**src/rtl/pe_link_tx.sv**
```systemverilog
// Credit-flow flit transmitter: FIFO-buffers producer words and frames them onto a 130-bit mesh link.
// Optional stall statistics counter enabled by defining PE_LINK_TX_STATS_EN.
`default_nettype none

module pe_link_tx #(
   parameter int LINK_WIDTH     = 130,
   parameter int DATA_WIDTH     = 128,
   parameter int FIFO_ADDR_BITS = 4,
   parameter int CREDIT_INIT    = 8,
   parameter int CREDIT_BITS    = 4
) (
   input  logic                  clk,
   input  logic                  reset,
   input  logic                  ap_start,
   input  logic [DATA_WIDTH-1:0] s_data,
   input  logic                  s_last,
   input  logic                  s_valid,
   output logic                  s_ready,
   input  logic                  credit_in,
   output logic [LINK_WIDTH-1:0] out_link,
   output logic                  busy,
   output logic [15:0]           pkt_count,
   output logic                  credit_err,
   output logic [31:0]           stall_cycles
);

   localparam int AW = FIFO_ADDR_BITS;
   localparam logic [CREDIT_BITS-1:0] C_INIT = CREDIT_BITS'(CREDIT_INIT);

   typedef enum logic {S_IDLE, S_SEND} state_t;

   logic [DATA_WIDTH:0]   mem_q [2**AW];
   logic [AW:0]           wr_ptr_q, wr_vis_q, rd_ptr_q;
   state_t                state_q, state_d;
   logic [CREDIT_BITS-1:0] credit_q, credit_d;
   logic                  err_q, err_d;
   logic [15:0]           pkt_q, pkt_d;
   logic [LINK_WIDTH-1:0] link_q, link_d;
   logic                  push, send, avail, has_credit, full;
   logic [DATA_WIDTH:0]   head;

   // Extra wrap bit distinguishes full from empty; writes become readable one cycle
   // later through wr_vis_q, which gives the two-edge fill-to-link latency.
   assign full       = (wr_ptr_q[AW] != rd_ptr_q[AW]) && (wr_ptr_q[AW-1:0] == rd_ptr_q[AW-1:0]);
   assign avail      = (wr_vis_q != rd_ptr_q);
   assign s_ready    = !full;
   assign push       = s_valid && !full;
   assign has_credit = (credit_q != '0);
   assign head       = mem_q[rd_ptr_q[AW-1:0]];

   always_ff @(posedge clk) begin
      if (push) mem_q[wr_ptr_q[AW-1:0]] <= {s_last, s_data};
   end

   always_comb begin
      state_d = state_q;
      send    = 1'b0;
      case (state_q)
         S_IDLE: if (ap_start && avail && has_credit) begin
            send    = 1'b1;
            state_d = head[DATA_WIDTH] ? S_IDLE : S_SEND;
         end
         S_SEND: if (avail && has_credit) begin
            send = 1'b1;
            if (head[DATA_WIDTH]) state_d = S_IDLE;
         end
         default: state_d = S_IDLE;
      endcase
      pkt_d  = (send && head[DATA_WIDTH]) ? pkt_q + 16'd1 : pkt_q;
      link_d = send ? {1'b1, head} : '0;
   end

   // Simultaneous send and return cancel; a return at full credit is an overflow.
   always_comb begin
      credit_d = credit_q;
      err_d    = err_q;
      if (send && !credit_in) begin
         credit_d = credit_q - 1'b1;
      end else if (!send && credit_in) begin
         if (credit_q == C_INIT) err_d = 1'b1;
         else                    credit_d = credit_q + 1'b1;
      end
   end

   always_ff @(posedge clk) begin
      if (reset) begin
         wr_ptr_q <= '0;
         wr_vis_q <= '0;
         rd_ptr_q <= '0;
         state_q  <= S_IDLE;
         credit_q <= C_INIT;
         err_q    <= 1'b0;
         pkt_q    <= '0;
         link_q   <= '0;
      end else begin
         wr_ptr_q <= wr_ptr_q + {{AW{1'b0}}, push};
         wr_vis_q <= wr_ptr_q;
         rd_ptr_q <= rd_ptr_q + {{AW{1'b0}}, send};
         state_q  <= state_d;
         credit_q <= credit_d;
         err_q    <= err_d;
         pkt_q    <= pkt_d;
         link_q   <= link_d;
      end
   end

   assign out_link   = link_q;
   assign busy       = (state_q == S_SEND);
   assign pkt_count  = pkt_q;
   assign credit_err = err_q;

`ifdef PE_LINK_TX_STATS_EN
   logic [31:0] stall_q;
   always_ff @(posedge clk) begin
      if (reset)
         stall_q <= '0;
      else if (state_q == S_SEND && avail && !has_credit && stall_q != 32'hFFFF_FFFF)
         stall_q <= stall_q + 32'd1;
   end
   assign stall_cycles = stall_q;
`else
   assign stall_cycles = 32'd0;
`endif

endmodule

`default_nettype wire

```
**config.mk**
```make
export PLATFORM = ihp-sg13g2
export DESIGN_NAME = pe_link_tx
export DESIGN_NICKNAME = d
export VERILOG_FILES = /design/src/rtl/pe_link_tx.sv
export SDC_FILE = /design/constraint.sdc
export NUM_CORES = 2
export LEC_CHECK = 0
export ABC_AREA = 1
export BUFFER_PORTS_ARGS = -buffer_cell sg13g2_buf_2
export CAP_MARGIN = 20
export CORE_UTILIZATION = 50
export CTS_BUF_LIST = sg13g2_buf_4
export DETAILED_ROUTE_END_ITERATION = 8
export GPL_TIMING_DRIVEN = 0
export PLACE_DENSITY_LB_ADDON = 0.08
export RECOVER_POWER = 100
export SYNTH_ARGS = -nofsm -noshare
export SYNTH_HDL_FRONTEND = slang
export SYNTH_SLANG_ARGS = --single-unit
export TNS_END_PERCENT = 10
```
**constraint.sdc**
```tcl
create_clock -name clk -period 1.35 [get_ports clk]
set_input_delay 0.0675 -clock clk [delete_from_list [all_inputs] [get_ports clk]]
set_output_delay 0.0675 -clock clk [all_outputs]
set_load 0.01 [all_outputs]
```
==> flow_summary.json <==
{
  "synthTopCellsByArea": "dfrbpq_1, o21ai_1, nand2_1",
  "max-cap-violations": 0,
  "max-slew-margin-rel_pct": 74.0,
  "skew_ps": 42.8,
  "synth_cells": 11500,
  "synth_seq_cells": 2231,
  "num_rows": 164,
  "rsz0062_at_grt": "true",
  "drc": 0,
  "ioPinCount": 315,
  "yosys_warnings": 1,
  "hold_class": "input pin to register",
  "fmax_ghz": 0.455,
  "die_w_um": 657,
  "final.period_utilization_pct": 163,
  "antenna_found_initial": 43,
  "synth_top_area_share_pct": 56.5,
  "hold_viol": 1,
  "portBuffers": 281,
  "outcome": "complete, but fails checks",
  "worst_slew_pin_slew_ps": 652,
  "cts-buffers-inserted": 487,
  "leakagePower_nw": 10300,
  "ys_seq_area_share_pct": 56.5,
  "cts_sinks": 2231,
  "drv_fanout": 10,
  "grt.overflow.total": 0,
  "setup_violations": 2222,
  "track_usage_pct": 24.5,
  "fillers": 19600,
  "clk_pin_slew_ps": 50,
  "crit_arrival_ps": 2700,
  "antenna_left": 0,
  "initial_core_util_pct": 50.2,
  "worstPathMaxFanout": 8,
  "startpoint_type": "register",
  "dpl.hpwl_um": 680000,
  "failed_checks": "hold timing, fanout limit, setup timing",
  "num_tap_cells": 0,
  "place_area_um2": 219000,
  "syn_area_um2": 193000,
  "crit_required_ps": 1860,
  "synth.distinct_cells": 36,
  "grt_pass1_vias": 98900,
  "clockBufferDepth": 4,
  "clk_latency_ps": 820,
  "place.gp.congestion": 0.602,
  "nNetsFinal": 16000,
  "cts-root-buf": "buf_4",
  "holdBufCountCts": 264,
  "slew_violations": 0,
  "min_period_ps": 2200,
  "die_area_um2": 431000,
  "htree_levels": 6,
  "layout_setup_ws_ps": -849,
  "drt_pass1_iterations": 9,
  "wire_per_inst_um": 52.7,
  "grt_first_pass_wirelength_um": 1090000,
  "layout-drive-gt1-share_pct": 13.8,
  "crit_path_end_kind": "register",
  "synth_top_cell_by_area": "dfrbpq_1",
  "ir_drop_uv": 31000,
  "holdWs_ps": -89.8,
  "cts_tree": "built",
  "drt_wl_total_um": 855000,
  "ys.flop_type": "dfrbpq_1",
  "die-height_um": 657,
  "vias": 110000,
  "synth_area_per_cell_um2": 16.8,
  "power_density_nw_per_um2": 630,
  "drt_iter0_markers": 14800,
  "coreArea_um2": 385000,
  "worstSetupPathType": "register to register",
  "viasPerCell": 6.77,
  "synth.most_common_cell": "o21ai_1",
  "grt_max_degree": 17,
  "area_delta_synth_final_pct": 26.4,
  "synth_common_cells": "o21ai_1, nand2_1, dfrbpq_1",
  "design_area_um2": 244000
}
-- critical path, cell delays in order (launching register included) --
cell	delay, ps
dfrbpq_2	200
buf_16	90
buf_8	120
buf_1	150
buf_2	230
buf_4	200
a21oi_1	110
o21ai_1	70
o21ai_1	70
nand2_2	110
a221oi_1	520
-- per-layer routing --
| layer | GRT usage, % | wire length, um | share of wire [%] |
|---|---|---|---|
| Metal3 | 37.7 | 355000 | 42 |
| Metal2 | 46.6 | 305000 | 36 |
| Metal5 | 3.95 | 44800 | 5.2 |
| Metal4 | 10.9 | 151000 | 18 |
-- layout by cell type (no fill, tap or decap), drive strengths merged --
cell type | synthesis | layout
and2 | 57 | 57
tielo | 1 | 32
nand4 | 4 | 4
nor2b | 7 | 7
a21oi | 1119 | 1119
dfrbpq | 2231 | 2231
nand2b | 167 | 167
nand3 | 306 | 306
inv | 714 | 979
a22oi | 118 | 118
xor2 | 3 | 3
mux2 | 48 | 48
o21ai | 2807 | 2807
nor2 | 208 | 208
xnor2 | 7 | 7
or2 | 22 | 22
a221oi | 97 | 97
dlygate4sd3 | 0 | 264
buf | 1118 | 2997
a21o | 10 | 10
antennanp | 0 | 28
tiehi | 1 | 2231
nor3 | 22 | 22
nand3b | 2 | 2
nand2 | 2465 | 2465
nor4 | 1 | 1
-- sequential cells by signal (all words and copies together), names as in the netlist --
signal	flops
wr_vis_q	5
wr_ptr_q	5
pkt_count	16
out_link	130
credit_err	1
mem_q	2064
credit_q	4
busy	1
rd_ptr_q	5
-- worst paths after layout --
check,start,to,slack [ps],depth (start not counted)
worst min-delay path,s_valid,wr_ptr_q[0],-90,6
worst max register to register,rd_ptr_q[0],out_link[102],-850,10
worst min register to register,mem_q[12][60],mem_q[12][60],290,2
worst max-delay path,rd_ptr_q[0],out_link[102],-850,10
-- cell type report --
cell class	instances	area [um^2]	share of cell area (%)
Clock buffer	529	7680	3.14
Tie cell	2263	16400	6.72
Multi-Input combinational cell	7470	64600	26.4
Clock inverter	265	1580	0.647
Antenna cell	28	152	0.0624
Timing Repair Buffer	1616	21000	8.61
Inverter	714	3940	1.61
Sequential cell	2231	109000	44.7
Buffer	1116	19600	8.03
-- power by group --
group,total (mW),switching (mW),internal (mW)
clock,33.7,18.6,15.1
combinational,22.5,15.1,7.42
sequential,97.6,1.74,95.9
-- cells by family (layout without fill, tap and decap cells) --
logic type	Yosys count	in the layout	share of synthesized area (%)
buf+inv	1832	4240	10.2
xor+xnor	10	10	0.0751
simple gates	3261	3261	12.9
other cells	2	2291	0.00751
mux	48	48	0.451
compound gates	4151	4151	19.9
flops	2231	2231	56.5
-- through the flow --
step | power (mW) | utilization, % | setup WS, ps | setup TNS (ps) | instances
floorplan | 108 | - | -6.37 | -2780 | 13800
global route | 156 | 63.4 | -874 | -1454840 | 16200
global placement | 116 | 55.1 | -2140 | -831040 | 14100
finish | 154 | 63.4 | -849 | -1170860 | 16200
detailed placement | 118 | 56.9 | -3080 | -2258500 | 15000
CTS | 151 | 62.4 | -868 | -1361500 | 16200
-- repair_timing --
item | CTS | global route
hold endpoints to repair | 2085 | 6
setup buffers | 62 | 52
gates resized for setup | 1199 | 497
pin swaps | 55 | 66
setup endpoints to repair | 2227 | 2248
Power figures use the tool's default switching activity.
